`src/rtl/a_mat_pkg.sv`:
```
// Shared definitions for the A-matrix coefficient path: geometry of the
// 8x4 column-major ROM image, the read-sequencer state encoding, and helpers
// that split a word address into its column and row-pair fields.
package a_mat_pkg;

    localparam int A_ADDR_W        = 4;  // 16 words
    localparam int A_WORDS_PER_COL = 4;  // 8 rows, two elements per word
    localparam int A_NUM_COLS      = 4;
    localparam int A_ELEM_W        = 7;  // one matrix element

    localparam int A_PAIR_W = $clog2(A_WORDS_PER_COL);
    localparam int A_COL_W  = $clog2(A_NUM_COLS);

    typedef enum logic [1:0] {
        ST_IDLE   = 2'd0,
        ST_PRIME  = 2'd1,
        ST_STREAM = 2'd2,
        ST_DONE   = 2'd3
    } a_seq_state_e;

    // Column of a word address: the upper address bits.
    function automatic logic [A_COL_W-1:0] a_col_of(input logic [A_ADDR_W-1:0] addr);
        return addr[A_ADDR_W-1:A_PAIR_W];
    endfunction

    // Row pair within the column: the lower address bits.
    function automatic logic [A_PAIR_W-1:0] a_pair_of(input logic [A_ADDR_W-1:0] addr);
        return addr[A_PAIR_W-1:0];
    endfunction

endpackage

```
`src/rtl/a_seq_addr_gen.sv`:
```
// Address and pass counter for the A-ROM sequencer. rom_addr is the
// combinational address presented to the ROM this cycle; data_addr is the
// address the ROM latched on the previous edge, i.e. the word now on its output.
module a_seq_addr_gen
    import a_mat_pkg::*;
#(
    parameter int ADDR_W    = A_ADDR_W,
    parameter int PASS_W    = 4,
    parameter int LAST_ADDR = 15
) (
    input  logic              clk,
    input  logic              rst,
    input  logic              load,        // accepted start
    input  logic [PASS_W-1:0] pass_count,
    input  logic              stream,      // word on ROM output is being presented
    input  logic              advance,     // presented word accepted downstream
    output logic [ADDR_W-1:0] rom_addr,
    output logic [ADDR_W-1:0] data_addr,
    output logic [PASS_W-1:0] pass_idx,
    output logic              matrix_end,  // presented word is the last of the matrix
    output logic              final_pass
);

    logic [PASS_W-1:0] passes;

    assign matrix_end = (data_addr == ADDR_W'(LAST_ADDR));
    assign final_pass = (pass_idx == passes - PASS_W'(1));

    // Next ROM address: step on acceptance (wrapping to 0 after the last
    // word), re-read the same word under stall, park at 0 outside streaming.
    always_comb begin
        // NOTE: every output of a combinational block is given a value on every
        // path, starting with a default, so no latch is inferred.
        rom_addr = '0;
        if (stream) begin
            if (advance) rom_addr = matrix_end ? '0 : data_addr + ADDR_W'(1);
            else         rom_addr = data_addr;
        end
    end

    // Track the ROM's captured address and the pass count/index.
    always_ff @(posedge clk) begin
        // NOTE: state registers use non-blocking assignments so every flop in the
        // design samples values from before the edge, independent of block order.
        if (rst) begin
            data_addr <= '0;
            pass_idx  <= '0;
            passes    <= PASS_W'(1);
        end else begin
            data_addr <= rom_addr;
            if (load) begin
                passes   <= (pass_count == '0) ? PASS_W'(1) : pass_count;
                pass_idx <= '0;
            end else if (advance && matrix_end && !final_pass) begin
                pass_idx <= pass_idx + PASS_W'(1);
            end
        end
    end

endmodule

```
`src/rtl/a_rom_sequencer.sv`:
```
// Read scheduler for the A-matrix coefficient ROM (1-cycle registered read).
// Streams the 16 words of the matrix, optionally several passes back to back,
// over a valid/ready handshake with column/row-pair tags.
// Build option: define A_SEQ_PERF_CNT_EN to build the stall_cycles counter;
// without it stall_cycles is tied to zero.
module a_rom_sequencer
    import a_mat_pkg::*;
#(
    parameter int ADDR_W        = A_ADDR_W,
    parameter int WORDS_PER_COL = A_WORDS_PER_COL,
    parameter int NUM_COLS      = A_NUM_COLS,
    parameter int PASS_W        = 4
) (
    input  logic              clk,
    input  logic              rst,
    input  logic              start,
    input  logic [PASS_W-1:0] pass_count,
    output logic [ADDR_W-1:0] rom_addr,
    output logic              a_valid,
    input  logic              a_ready,
    output logic [1:0]        col_idx,
    output logic [1:0]        pair_idx,
    output logic              col_last,
    output logic [PASS_W-1:0] pass_idx,
    output logic              busy,
    output logic              done,
    output logic [15:0]       stall_cycles
);

    a_seq_state_e      state;
    a_seq_state_e      state_next;
    logic [ADDR_W-1:0] data_addr;
    logic              start_ok;
    logic              handshake;
    logic              matrix_end;
    logic              final_pass;

    assign start_ok  = (state == ST_IDLE) && start;
    assign a_valid   = (state == ST_STREAM);
    assign busy      = (state != ST_IDLE);
    assign done      = (state == ST_DONE);
    assign handshake = a_valid && a_ready;

    assign col_idx  = a_col_of(data_addr);
    assign pair_idx = a_pair_of(data_addr);
    assign col_last = (pair_idx == 2'(WORDS_PER_COL - 1));

    // Sequencer control: PRIME gives the ROM one cycle to produce word 0,
    // STREAM runs until the last word of the last pass is accepted.
    always_comb begin
        state_next = state;
        case (state)
            ST_IDLE:   if (start) state_next = ST_PRIME;
            ST_PRIME:  state_next = ST_STREAM;
            ST_STREAM: if (handshake && matrix_end && final_pass) state_next = ST_DONE;
            ST_DONE:   state_next = ST_IDLE;
            default:   state_next = ST_IDLE;
        endcase
    end

    // State register.
    always_ff @(posedge clk) begin
        if (rst) state <= ST_IDLE;
        else     state <= state_next;
    end

    a_seq_addr_gen #(
        .ADDR_W    (ADDR_W),
        .PASS_W    (PASS_W),
        .LAST_ADDR (WORDS_PER_COL * NUM_COLS - 1)
    ) u_addr_gen (
        .clk        (clk),
        .rst        (rst),
        .load       (start_ok),
        .pass_count (pass_count),
        .stream     (a_valid),
        .advance    (handshake),
        .rom_addr   (rom_addr),
        .data_addr  (data_addr),
        .pass_idx   (pass_idx),
        .matrix_end (matrix_end),
        .final_pass (final_pass)
    );

`ifdef A_SEQ_PERF_CNT_EN
    // Count presented-but-not-accepted cycles per run; saturating, held after done.
    always_ff @(posedge clk) begin
        if (rst || start_ok)
            stall_cycles <= '0;
        else if (a_valid && !a_ready && stall_cycles != 16'hFFFF)
            stall_cycles <= stall_cycles + 16'd1;
    end
`else
    assign stall_cycles = '0;
`endif

endmodule
```
`config.mk`:
```
export PLATFORM = asap7
export DESIGN_NAME = a_rom_sequencer
export DESIGN_NICKNAME = d
export VERILOG_FILES = /design/src/rtl/a_mat_pkg.sv /design/src/rtl/a_seq_addr_gen.sv /design/src/rtl/a_rom_sequencer.sv
export SDC_FILE = /design/constraint.sdc
export NUM_CORES = 1
export LEC_CHECK = 0
export BUFFER_PORTS_ARGS = -buffer_cell BUFx2_ASAP7_75t_R
export CAP_MARGIN = 20
export CORE_UTILIZATION = 50
export CORNER = WC
export CTS_BUF_LIST = BUFx4_ASAP7_75t_R BUFx8_ASAP7_75t_R
export CTS_CLUSTER_SIZE = 10
export DETAILED_ROUTE_END_ITERATION = 7
export HOLD_SLACK_MARGIN = 12.0
export PLACE_DENSITY_LB_ADDON = 0.1
export SYNTH_ARGS = -nofsm -noshare
export SYNTH_HDL_FRONTEND = slang
export SYNTH_SLANG_ARGS = --single-unit
```
`constraint.sdc`:
```
# times in ps, capacitances in fF
create_clock -name clk -period 428 [get_ports clk]
set_input_delay 21.4 -clock clk [delete_from_list [all_inputs] [get_ports clk]]
set_output_delay 21.4 -clock clk [all_outputs]
set_load 2 [all_outputs]
```
# Word-level counts from Yosys, hierarchy flattened

Cells that the tools add are included.

Add/subtract/negate cells: 3
$mul: 0
Div/mod/pow operators: 0
Magnitude comparators: 0
Equality and inequality tests: 8
Shift operators: 0
Multiplexer cells: 7
Bitwise operators: 0
Reductions and logical operators: 11

Operator list:

| cell                                                                    | count |
|---|---|
| 4-bit 2-to-1 mux                                                        | 4 |
| 4-bit by 1-bit adder with 4-bit output, second input constant           | 2 |
| 2-bit one-hot mux with 4 select lines                                   | 1 |
| 2-bit equality test, second input constant                              | 3 |
| 1-bit logical AND                                                       | 5 |
| 4-bit equality test                                                     | 1 |
| 4-bit equality test, second input constant                              | 1 |
| 4-bit logical NOT                                                       | 1 |
| 2-bit 2-to-1 mux                                                        | 2 |
| 4-bit by 1-bit subtractor with 4-bit output, second input constant      | 1 |
| 2-bit by 1-bit equality test with 1-bit output, second input constant   | 1 |
| 2-bit logical NOT                                                       | 1 |
| 2-bit by 1-bit inequality test with 1-bit output, second input constant | 1 |
| 2-bit inequality test, second input constant                            | 1 |
| 2-bit AND reduction                                                     | 1 |
| 2-bit nonzero test                                                      | 1 |
| 2-bit OR reduction                                                      | 1 |
| 1-bit logical NOT                                                       | 1 |

Register bits: 14
Bits in latches: 0
Memory bits (writable): 0
Bits in read-only memories: 0
Output and inout port bits: 32
Word-level logic and storage cells: 33
Memories kept: 0

# Logic depth before layout (Yosys ltp)

Gate-level depths: netlist (run 1).

Word-level depth: 6
Gate-level depth with buffers: 6
Gate-level depth less buffers: 6

# By module

From an unflattened synthesis (run 1), not the netlist that was laid out.

Cells, all modules: 118
Area total of the unflattened synthesis: 13.749 um^2

Modules (own cells, without submodules):

| module          | instances | cells each | area an instance (um^2) | seq. area each (um^2) |
|---|---|---|---|---|
| a_seq_addr_gen  | 1         | 84         | 10.483                  | 3.499 |
| a_rom_sequencer | 1         | 34         | 3.266                   | 0.583 |

# Worst setup path after synthesis (run 1)

Ideal clock, no wire load.

Path kind: reg2reg
Start point: reg u_addr_gen.pass_idx[1]
End point: reg u_addr_gen.pass_idx[0]
Data arrival time: 355.1 ps
Required time: 399.7 ps
Path slack: 44.6 ps
Stages on the path, launching flop included: 7
Buffers on the path: 0
Period minus slack after synthesis: 383.4 ps
Cells stage by stage: DFFHQNx1 XNOR2x2 AND3x1 OR3x1 AO21x2 XNOR2x2 AND2x2

Word-level cells in the longest chain between the ends: 3

Ends and longest elaborated chain:

| element                | RTL line             | source |
|---|---|---|
| from (decl)            | a_seq_addr_gen.sv:19 | `output logic [PASS_W-1:0] pass_idx,` |
| from (signal assigned) | a_seq_addr_gen.sv:55 | `pass_idx <= pass_idx + PASS_W'(1);` |
| 4-bit equality test    | a_seq_addr_gen.sv:27 | `assign final_pass = (pass_idx == passes - PASS_W'(1));` |
| 1-bit logical NOT      | a_seq_addr_gen.sv:54 | `end else if (advance && matrix_end && !final_pass) begin` |
| 1-bit logical AND      | a_seq_addr_gen.sv:54 |  |

Every way passes these cells.
A chain may end at the register's enable or synchronous reset.

# Worst setup path after layout (run 1)

Start point: reg u_addr_gen.data_addr[0]
End point: out rom_addr[2]

Word-level cells in the longest chain between the ends: 4
Elaborated cells on any way between the ends: 5
Those cells by class: 1 x add/sub; 1 x eq/ne; 3 x mux

Ends and longest elaborated chain:

| element                                                                              | RTL line                                   | source |
|---|---|---|
| from (decl)                                                                          | a_seq_addr_gen.sv:18                       | `output logic [ADDR_W-1:0] data_addr,` |
| from (signal assigned)                                                               | a_seq_addr_gen.sv:50                       | `data_addr <= rom_addr;` |
| 4-bit by 1-bit adder with 4-bit output / 4-bit equality test (equally long branches) | a_seq_addr_gen.sv:36, a_seq_addr_gen.sv:26 |  |
| 4-bit 2-to-1 mux (*) (2 in a row)                                                    | a_seq_addr_gen.sv:36                       | `if (advance) rom_addr = matrix_end ? '0 : data_addr + ADDR_W'(1);` |
| 4-bit 2-to-1 mux (*)                                                                 | a_seq_addr_gen.sv:35                       | `if (stream) begin` |
| to (decl)                                                                            | a_rom_sequencer.sv:18                      | `output logic [ADDR_W-1:0] rom_addr,` |

Every way passes the cells marked *; elsewhere a longest branch is shown, timed or not.

==> impl_metrics.ini, run 1 <==
[clock_tree]
root_buffer = BUFx4
clk_transition_reported_paths_ps = 25
cts_sinks = 14
tritoncts_clock_tree = built
cts.repair.resized = 0
numCtsBuffers = 3
worst_skew_pair.late_latency_ps = 69
cts_max_level = 1
clock_path_buffers = 2

[global_route]
grt_first_pass_wirelength_um = 351
pin_count_of_the_biggest_net_entering_global_routing = 9
grt_util_all_layers_pct = 5.597
final_global_route_overflow_total = 0
grt_pass1_vias = 909

[power]
power.static_leakage_nw = 198.5
power_density_over_cell_area_mw_per_mm2 = 4217
p_int_mw = 0.04810
netSwitchingPower_mw = 0.01681
swShare_pct = 25.82
p_seq_share_pct = 51.4
ir_drop_uv = 2208
share_comb_of_total_power_pct = 19.7
power.total_mw = 0.06511
clock_power_share_pct = 28.9

[die]
die-height_um = 6.952
chipWidth_um = 6.952
initial_core_util_pct = 51.34
coreArea_um2 = 23.88
top_ports = 40
row_count = 18
dieArea_um2 = 48.33

[routing]
m3RoutedLength_um = 85
drc_violation_count_after_routing = 0
via_count = 887
final_antenna_net_count = 0
wire_length_on_m2_um = 78
detailedRoute.firstIterationViolations = 11
drt_first_pass_iters = 2
drt-vias-per-instance = 4.955
detailroute.wirelength.m4_um = 20
wire_per_inst_um = 1.140
postRouteWirelength_um = 204

[logic_synthesis]
synth_cell_type_count = 25
synth_warnings = 1
avgSynthCellArea_um2 = 0.1125
synth_cells = 109
fraction_of_the_yosys_area_taken_by_sequential_cells_pct = 33.29
ys_ff_latch = 14
syn_area_um2 = 12.26

[sta]
setup_tns_ps = 0
final_period_utilization_pct = 91.08
timing.max_slew.rel_slack_pct = 68.26
hold_viol_final = 0
slew_limit_fails = 0
skew_ps = 2.652
setup_repair_after_global_routing_missed_its_margin = no
tightest_slew_ps = 101.6
max_freq_mhz = 2565
final_worst_path_period_need_ps = 389.8
setup_viol_count_final = 0
hold_slack_ps = 26.35

[run]
cap_violations = 0

[finish]
layoutNonFillerInstCount = 179
highest_count_cells_in_the_layout_ignoring_fill_and_taps = 34 x BUFx2, 17 x INVx1, 16 x TIELOx1
post_route_cells_drive_above_1_share_pct = 42.66
area_delta_synth_final_pct = 25.92
fin_nets = 153
fill_cells = 144
final_area_um2 = 15.44
n_antenna_cell = 0
most_common_library_cell_in_the_layout_ignoring_fill_and_taps = BUFx2

[setup_path]
critical_path.startpoint_type = flop
crit_path_end_kind = output pin
worstPathArrival_ps = 368
worst_ep_required_time_ps = 407
worstPathMaxFanout = 3
path_class = flop to output pin

[placement]
placed_cell_area_um2 = 14.55
dp_cell_count = 168
dp_hpwl_um = 170.8
gp_routability_congestion = 0.4944
port_buffers = 23

[hold_path]
hold_class = input port to flop

[status]
run_status = complete, no violations
==> through the flow <==
stage	setup WS (ps)	util [%]
2_1_floorplan	44.62	-
3_3_place_gp	38.33	60.93
3_5_place_dp	33.61	60.93
4_1_cts	37.03	64.35
5_1_grt	25.85	64.65
6_report	38.17	64.65
==> worst max-delay path, cell delays in order, from the launching register on <==
cell and delay [ps]:
DFFHQNx1 81, BUFx2 42, NOR2x1 21, AND2x2 37
XNOR2x2 55, AND2x2 30, BUFx2 33
==> logic make-up after synthesis <==
logic type | Yosys count | share of synthesized area (%)
other | 1 | 0.3567
AOI/OAI and AO/OA | 12 | 11.18
and+or+nand+nor | 39 | 28.78
xor gates and xnor gates | 7 | 9.156
DFF | 14 | 33.29
buffers and inverters | 36 | 17.24
==> cell type report <==
type                       instances  area [um^2]  area share [%]
multi-input combinational         58        6.022           39.00
inverter                          18       0.8019           5.194
timing repair buffer              34        2.479           16.05
sequential                        14        4.082           26.44
clock buffer                       3       0.3062           1.983
tie                               16       0.6998           4.533
tap                               36        1.050           6.799
==> cells in the mapped netlist (all sizes together) <==
cell	number	area, um^2
AND2	9	0.7873
INV	18	0.8019
OA21	2	0.2041
AO32	1	0.1166
XNOR2	6	0.9623
XOR2	1	0.1604
OR2	1	0.08748
OAI21	3	0.3499
TIELO	1	0.04374
AO21	2	0.1895
BUF	18	1.312
OR3	5	0.4374
AND4	1	0.1021
DFFHQN	14	4.082
AO22	3	0.3937
AND3	10	0.8894
NOR2	5	0.4374
OR4	1	0.1021
NAND2	5	0.4374
OA211	1	0.1166
OR5	2	0.2479
==> routing by layer <==
layer / share of wire, % / track usage, %
M4: 9.8 / 2.721
M7: 0 / 0
M3: 42 / 9.702
M2: 38 / 11.16
M5: 10 / 4.348
M6: 0 / 0
==> repair_timing <==
| item | 4_1_cts | 5_1_grt |
|---|---|---|
| hold endpoints to repair | 8 | 1 |
| setup buffers | 0 | 0 |
| hold buffers | 7 | 1 |
==> worst paths after layout <==
| check | startpoint | slack (ps) | end | cells past startpoint |
|---|---|---|---|---|
| setup / recovery | u_addr_gen.data_addr[0] | 38 | rom_addr[2] | 6 |
| hold / removal | a_ready | 26 | u_addr_gen.data_addr[0] | 4 |
| setup reg to reg | u_addr_gen.pass_idx[1] | 38 | u_addr_gen.pass_idx[0] | 6 |
| hold reg to reg | u_addr_gen.passes[3] | 102 | u_addr_gen.passes[3] | 2 |
==> sequential cells by signal (all words and copies together), names as in the netlist <==
name and flops:
u_addr_gen.data_addr 4, u_addr_gen.pass_idx 4, u_addr_gen.passes 4, state 2
==> power by group through the flow <==
| stage | clock network, mW | registers, mW | logic [mW] |
|---|---|---|---|
| 5_1_grt | 0.0201 | 0.0336 | 0.0136 |
| 4_1_cts | 0.0190 | 0.0335 | 0.0127 |
| 2_1_floorplan | 0 | 0.0341 | 0.0120 |
| 6_report | 0.0188 | 0.0335 | 0.0128 |
| 3_5_place_dp | 0 | 0.0346 | 0.0118 |
| 3_3_place_gp | 0 | 0.0346 | 0.0118 |
(Power assumes the default switching activity.)
==> run 2, diff against run 1 <==
- CORE_UTILIZATION: 50 -> 54
- clock period: 428 -> 480 ps (I/O delays scaled with it)
==> impl_metrics.ini, run 2 (same netlist as run 1, synthesis figures left out) <==
[finish]
n_antenna_cell = 0
sequential_cell_area_um2 = 4.082
fin_nets = 147
largestRegisters = u_addr_gen.data_addr (4), u_addr_gen.pass_idx (4), u_addr_gen.passes (4)
highest_count_cells_in_the_layout_ignoring_fill_and_taps = 28 x BUFx2, 17 x INVx1, 16 x TIELOx1
post_route_cells_drive_above_1_share_pct = 40.15
most_common_library_cell_in_the_layout_ignoring_fill_and_taps = BUFx2
fill_cells = 131
area_delta_synth_final_pct = 21.88
final_area_um2 = 14.94
multi_input_comb_area_um2 = 6.022

[global_route]
final_global_route_overflow_total = 0
grt_first_pass_wirelength_um = 333
pin_count_of_the_biggest_net_entering_global_routing = 9
grt_pass1_vias = 872
grt_util_all_layers_pct = 6.091

[setup_path]
crit_slowest_cell = DFFHQNx1
worstPathArrival_ps = 459
path_class = flop to flop
crit_path_end_kind = flop
worstPathMaxFanout = 6
critical_path.startpoint_type = flop
cp_top_family = simple AND/OR/NAND/NOR gates
critPathMaxStageDelay_ps = 108
cp.buffers_inverters = 0
worst_ep_required_time_ps = 549
worstPathCellList = XNOR2x2 -> AND3x1 -> OR3x1 -> AO21x2 -> OR4x1 -> AND3x2

[sta]
tightest_slew_ps = 103.2
final_worst_path_period_need_ps = 390.1
final_period_utilization_pct = 81.27
setup_tns_ps = 0
max_freq_mhz = 2563
setup_viol_count_final = 0
setup_repair_after_global_routing_missed_its_margin = no
slew_limit_fails = 0
timing.max_slew.rel_slack_pct = 67.75
skew_ps = 3.151
hold_slack_ps = 13.53
hold_viol_final = 0

[power]
power.static_leakage_nw = 191.1
power_density_over_cell_area_mw_per_mm2 = 3871
ir_drop_uv = 2123

[clock_tree]
root_buffer = BUFx4
worst_skew_pair.late_latency_ps = 70
post_cts.repair.setup_buffers = 0
numCtsBuffers = 3
clk_transition_reported_paths_ps = 26
tritoncts_clock_tree = built
cts_max_level = 1
cts_sinks = 14
clock_path_buffers = 2

[routing]
via_count = 859
detailedRoute.firstIterationViolations = 29
drt-vias-per-instance = 5.023
m3RoutedLength_um = 88
drc_violation_count_after_routing = 0
postRouteWirelength_um = 201
wire_per_inst_um = 1.175
detailroute.wirelength.m4_um = 30
wire_length_on_m2_um = 62
drt_first_pass_iters = 2
final_antenna_net_count = 0

[die]
coreArea_um2 = 21.56
die-height_um = 6.765
initial_core_util_pct = 56.86
dieArea_um2 = 45.77
chipWidth_um = 6.765
row_count = 17
top_ports = 40

[placement]
gp_routability_congestion = 0.4963
dp_hpwl_um = 169
placed_cell_area_um2 = 14.27
port_buffers = 23

[hold_path]
hold_class = input port to flop

[status]
run_status = complete, no violations

[run]
cap_violations = 0
[run 2: cell types whose count changed in the layout (fill, tap and decap cells not counted), sizes merged]
cell  change
BUF       -6
[run 2: area by class of cell]
| type | instances | share of cell area (%) |
|---|---|---|
| Multi-Input combinational cell | 58 | 40.29 |
| Clock buffer | 3 | 2.049 |
| Tie cell | 16 | 4.683 |
| Inverter | 18 | 5.366 |
| Timing Repair Buffer | 28 | 13.66 |
| Sequential cell | 14 | 27.32 |
| Tap cell | 34 | 6.634 |
[run 2: worst paths after layout]
path / start / endpoint / slack, ps / cells after the start
min: pass_count[3] / u_addr_gen.passes[3] / 14 / 3
min reg2reg: u_addr_gen.passes[3] / u_addr_gen.passes[3] / 102 / 2
max: u_addr_gen.pass_idx[1] / u_addr_gen.pass_idx[3] / 90 / 6
max reg2reg: u_addr_gen.pass_idx[1] / u_addr_gen.pass_idx[3] / 90 / 6
[run 2: timing repair]
action | in CTS | in global routing
hold buffers | 5 | 0
gates resized for setup | 0 | 0
hold endpoints to repair | 7 | 0
endpoints found under the setup margin | 0 | 0
[run 2: power breakdown]
group          leakage (nW)  total, mW  switching, mW  internal (mW)
clock network          4.95     0.0168        0.00799        0.00880
registers              37.0     0.0299        0.00128         0.0286
logic                   149     0.0111        0.00578        0.00522
[run 2: worst reg2reg max path: stages (launching register included)]
cell and delay, ps:
DFFHQNx1 108, XNOR2x2 69, AND3x1 26, OR3x1 44, AO21x2 51, OR4x1 62, AND3x2 30
[run 2: routing by layer]
layer  part of all wire (%)  track usage (%)
M4                       15            5.390
M7                        0                0
M5                      9.5            3.941
M2                       31            9.870
M6                        0                0
M3                       44            11.21
[run 2: per-stage QoR]
step,util [%],cells,power (mW),worst slack [ps]
final,69.30,171,0.05785,89.90
after detailed placement,66.19,163,0.04138,86.14
after CTS,69.30,171,0.05800,89.42
after global placement,66.19,163,0.04129,91.03
after floorplan,-,124,0.04114,96.62
after global routing,69.30,171,0.05995,79.22
==> run 3, diff against run 2 <==
- ABC_AREA: default -> 1
- CORE_UTILIZATION: 54 -> 48
- clock period: 480 -> 320 ps (I/O delays scaled with it)
==> impl_metrics.ini, run 3 <==
[routing]
postRouteWirelength_um = 288
final_antenna_net_count = 0
drc_violation_count_after_routing = 0
detailedRoute.firstIterationViolations = 4
m3RoutedLength_um = 133
wire_length_on_m2_um = 112
wire_per_inst_um = 1.220
drt-vias-per-instance = 5.089
via_count = 1201
drt_first_pass_iters = 2
detailroute.wirelength.m4_um = 21

[hold_path]
hold_class = input port to flop
hold_depth = 4
hp-start = start
worstHoldEndpoint = u_addr_gen.passes[0]

[sta]
timing.max_slew.rel_slack_pct = 65.35
tightest_slew_ps = 110.9
layout_setup_ws_ps = -39.47
hold_viol_final = 0
setup_tns_ps = -285.1
final_period_utilization_pct = 112.3
final_worst_path_period_need_ps = 359.5
setup_viol_count_final = 10
slew_limit_fails = 0
setup_repair_after_global_routing_missed_its_margin = yes
skew_ps = 2.768
max_freq_mhz = 2782

[setup_path]
critical_path.startpoint_type = flop
setup.reg_to_reg.worst_slack_ps = -34
crit_slowest_cell = DFFHQNx1
worstPathMaxFanout = 2
crit_path_end_kind = output pin
critPathMaxStageDelay_ps = 88
critical_path.reg2reg.startpoint = u_addr_gen.pass_idx[1]
worst_ep_required_time_ps = 304
path_class = flop to output pin
worstPathCellList = INVx2 -> NOR2x2 -> BUFx6f -> INVx2 -> AO21x1 -> INVx1 -> OA21x2 -> BUFx6f
worstPathArrival_ps = 343
r2r_end = u_addr_gen.pass_idx[0]
ff2ff_path_depth = 7

[die]
top_ports = 40
initial_core_util_pct = 51.29
coreArea_um2 = 30.62
dieArea_um2 = 59.58
chipWidth_um = 7.719
row_count = 20
die-height_um = 7.719

[clock_tree]
clk_transition_reported_paths_ps = 28
cts_sinks = 14
tritoncts_clock_tree = built
root_buffer = BUFx4
cts_max_level = 1
worst_skew_pair.late_latency_ps = 70
clock_path_buffers = 2
numCtsBuffers = 3

[power]
power_density_over_cell_area_mw_per_mm2 = 5000
power.total_mw = 0.1086
share_comb_of_total_power_pct = 27.7
p_int_mw = 0.07778
clock_power_share_pct = 31.8
p_seq_share_pct = 40.5
ir_drop_uv = 3488
netSwitchingPower_mw = 0.03046
swShare_pct = 28.06
power.static_leakage_nw = 317.2

[finish]
n_antenna_cell = 0
post_route_cells_drive_above_1_share_pct = 50.00
area_delta_synth_final_pct = 38.25
largestRegisters = u_addr_gen.data_addr (4), u_addr_gen.pass_idx (4), u_addr_gen.passes (4)
most_common_library_cell_in_the_layout_ignoring_fill_and_taps = BUFx2
highest_count_cells_in_the_layout_ignoring_fill_and_taps = 49 x BUFx2, 19 x INVx1, 16 x TIELOx1
fin_nets = 205
final_area_um2 = 21.71

[placement]
port_buffers = 23
placed_cell_area_um2 = 19.13
gp_routability_congestion = 0.4980
dp_worst_setup_slack_ps = -37.05
dp_hpwl_um = 237.4

[global_route]
grt_util_all_layers_pct = 6.288
final_global_route_overflow_total = 0
pin_count_of_the_biggest_net_entering_global_routing = 9
grt_pass1_vias = 1242
grt_first_pass_wirelength_um = 490

[status]
failed_checks = negative setup slack
run_status = complete, but fails checks

[logic_synthesis]
postSynth.asyncResetShare_pct = 0
syn_area_um2 = 15.70
synth_warnings = 1
synth_top_area_cell = DFFHQNx1
synth.area.top_cells = DFFHQNx1 26%, NAND2x1 8.9%, BUFx2 7.4%, AOI21x1 5.9%, INVx1 5.6%
synth_cell_type_count = 27
synth_top_cells_by_count = 20 x INVx1, 16 x BUFx2, 16 x NAND2x1, 14 x DFFHQNx1, 9 x NOR2x1
synth_cells = 136
synth_most_common_cell = INVx1
yosysTopAreaCellShare_pct = 26.00
avgSynthCellArea_um2 = 0.1155
ys_ff_latch = 14
synth-main-ff-cell = DFFHQNx1
fraction_of_the_yosys_area_taken_by_sequential_cells_pct = 26.00

[run]
cap_violations = 0
-- run 3: cell types whose count changed after synthesis, moves of 4 or more --
cell / change
NOR2x1: +4
INVx2: +4
NAND2x1: +11
XNOR2x2: -5
NOR2x2: +5
OR3x1: -5
AND3x1: -5
AOI21x1: +8
-- run 3: power groups by stage --
stage	sequential (mW)	combinational, mW	clock, mW
after CTS	0.0440	0.0292	0.0349
after global routing	0.0440	0.0316	0.0365
after floorplan	0.0459	0.0234	0
after global placement	0.0455	0.0253	0
after detailed placement	0.0455	0.0256	0
final	0.0440	0.0300	0.0345
-- run 3: timing repair --
action / in CTS / in global routing
resized for setup: 14 / 4
hold endpoints to repair: 6 / 0
pin swaps: 13 / 6
setup buffers: 8 / 1
endpoints found under the setup margin: 9 / 14
hold buffers: 10 / 0
-- run 3: worst max-delay path by stage --
stage / end / cells after the start / startpoint / slack, ps
2_1_floorplan: u_addr_gen.pass_idx[0] / 7 / u_addr_gen.passes[1] / -23
3_3_place_gp: u_addr_gen.pass_idx[0] / 8 / u_addr_gen.pass_idx[1] / -30
3_5_place_dp: u_addr_gen.pass_idx[0] / 8 / u_addr_gen.pass_idx[1] / -37
4_1_cts: rom_addr[1] / 8 / state[0] / -40
5_1_grt: rom_addr[0] / 8 / state[0] / -53
6_report: rom_addr[0] / 8 / state[0] / -39
-- run 3: logic make-up after synthesis --
logic type,synth area share (%)
AO/OA/AOI/OAI,17.36
XOR/XNOR,6.221
AND/OR/NAND/NOR,30.55
other,0.2786
buffers and inverters,19.59
flip-flops,26.00
-- run 3: metrics by stage --
stage	util (%)	hold WS, ps	instances
final	70.90	26.42	236
after global routing	70.90	29.73	236
after CTS	70.05	28.63	235
after detailed placement	62.48	54.25	213
after global placement	62.48	54.58	213
after floorplan	-	25.54	151
-- run 3: critical path: cells and delay by family, from the launching register on --
kind                   cells  cell delay [ps]
AO/OA/AOI/OAI              2               68
buffers and inverters      5               98
AND/OR/NAND/NOR            1               19
flip-flops                 1               88
-- run 3: final cells by class --
cell class | instances | area (um^2)
Multi-Input combinational cell | 76 | 9.025
Fill cell | 186 | 8.908
Timing Repair Buffer | 60 | 5.001
Sequential cell | 14 | 4.082
Inverter | 26 | 1.254
Tap cell | 40 | 1.166
Tie cell | 16 | 0.6998
Clock buffer | 4 | 0.4811
-- run 3: layer usage --
layer  GRT usage (%)  share of wire [%]  vias to the layer above
M7                 0                  0                        -
M6                 0                  0                        0
M5             2.647                6.9                        0
M4             2.733                7.3                       30
M3             12.25                 46                       59
M2             13.24                 39                      612
M1                 -                  -                      500
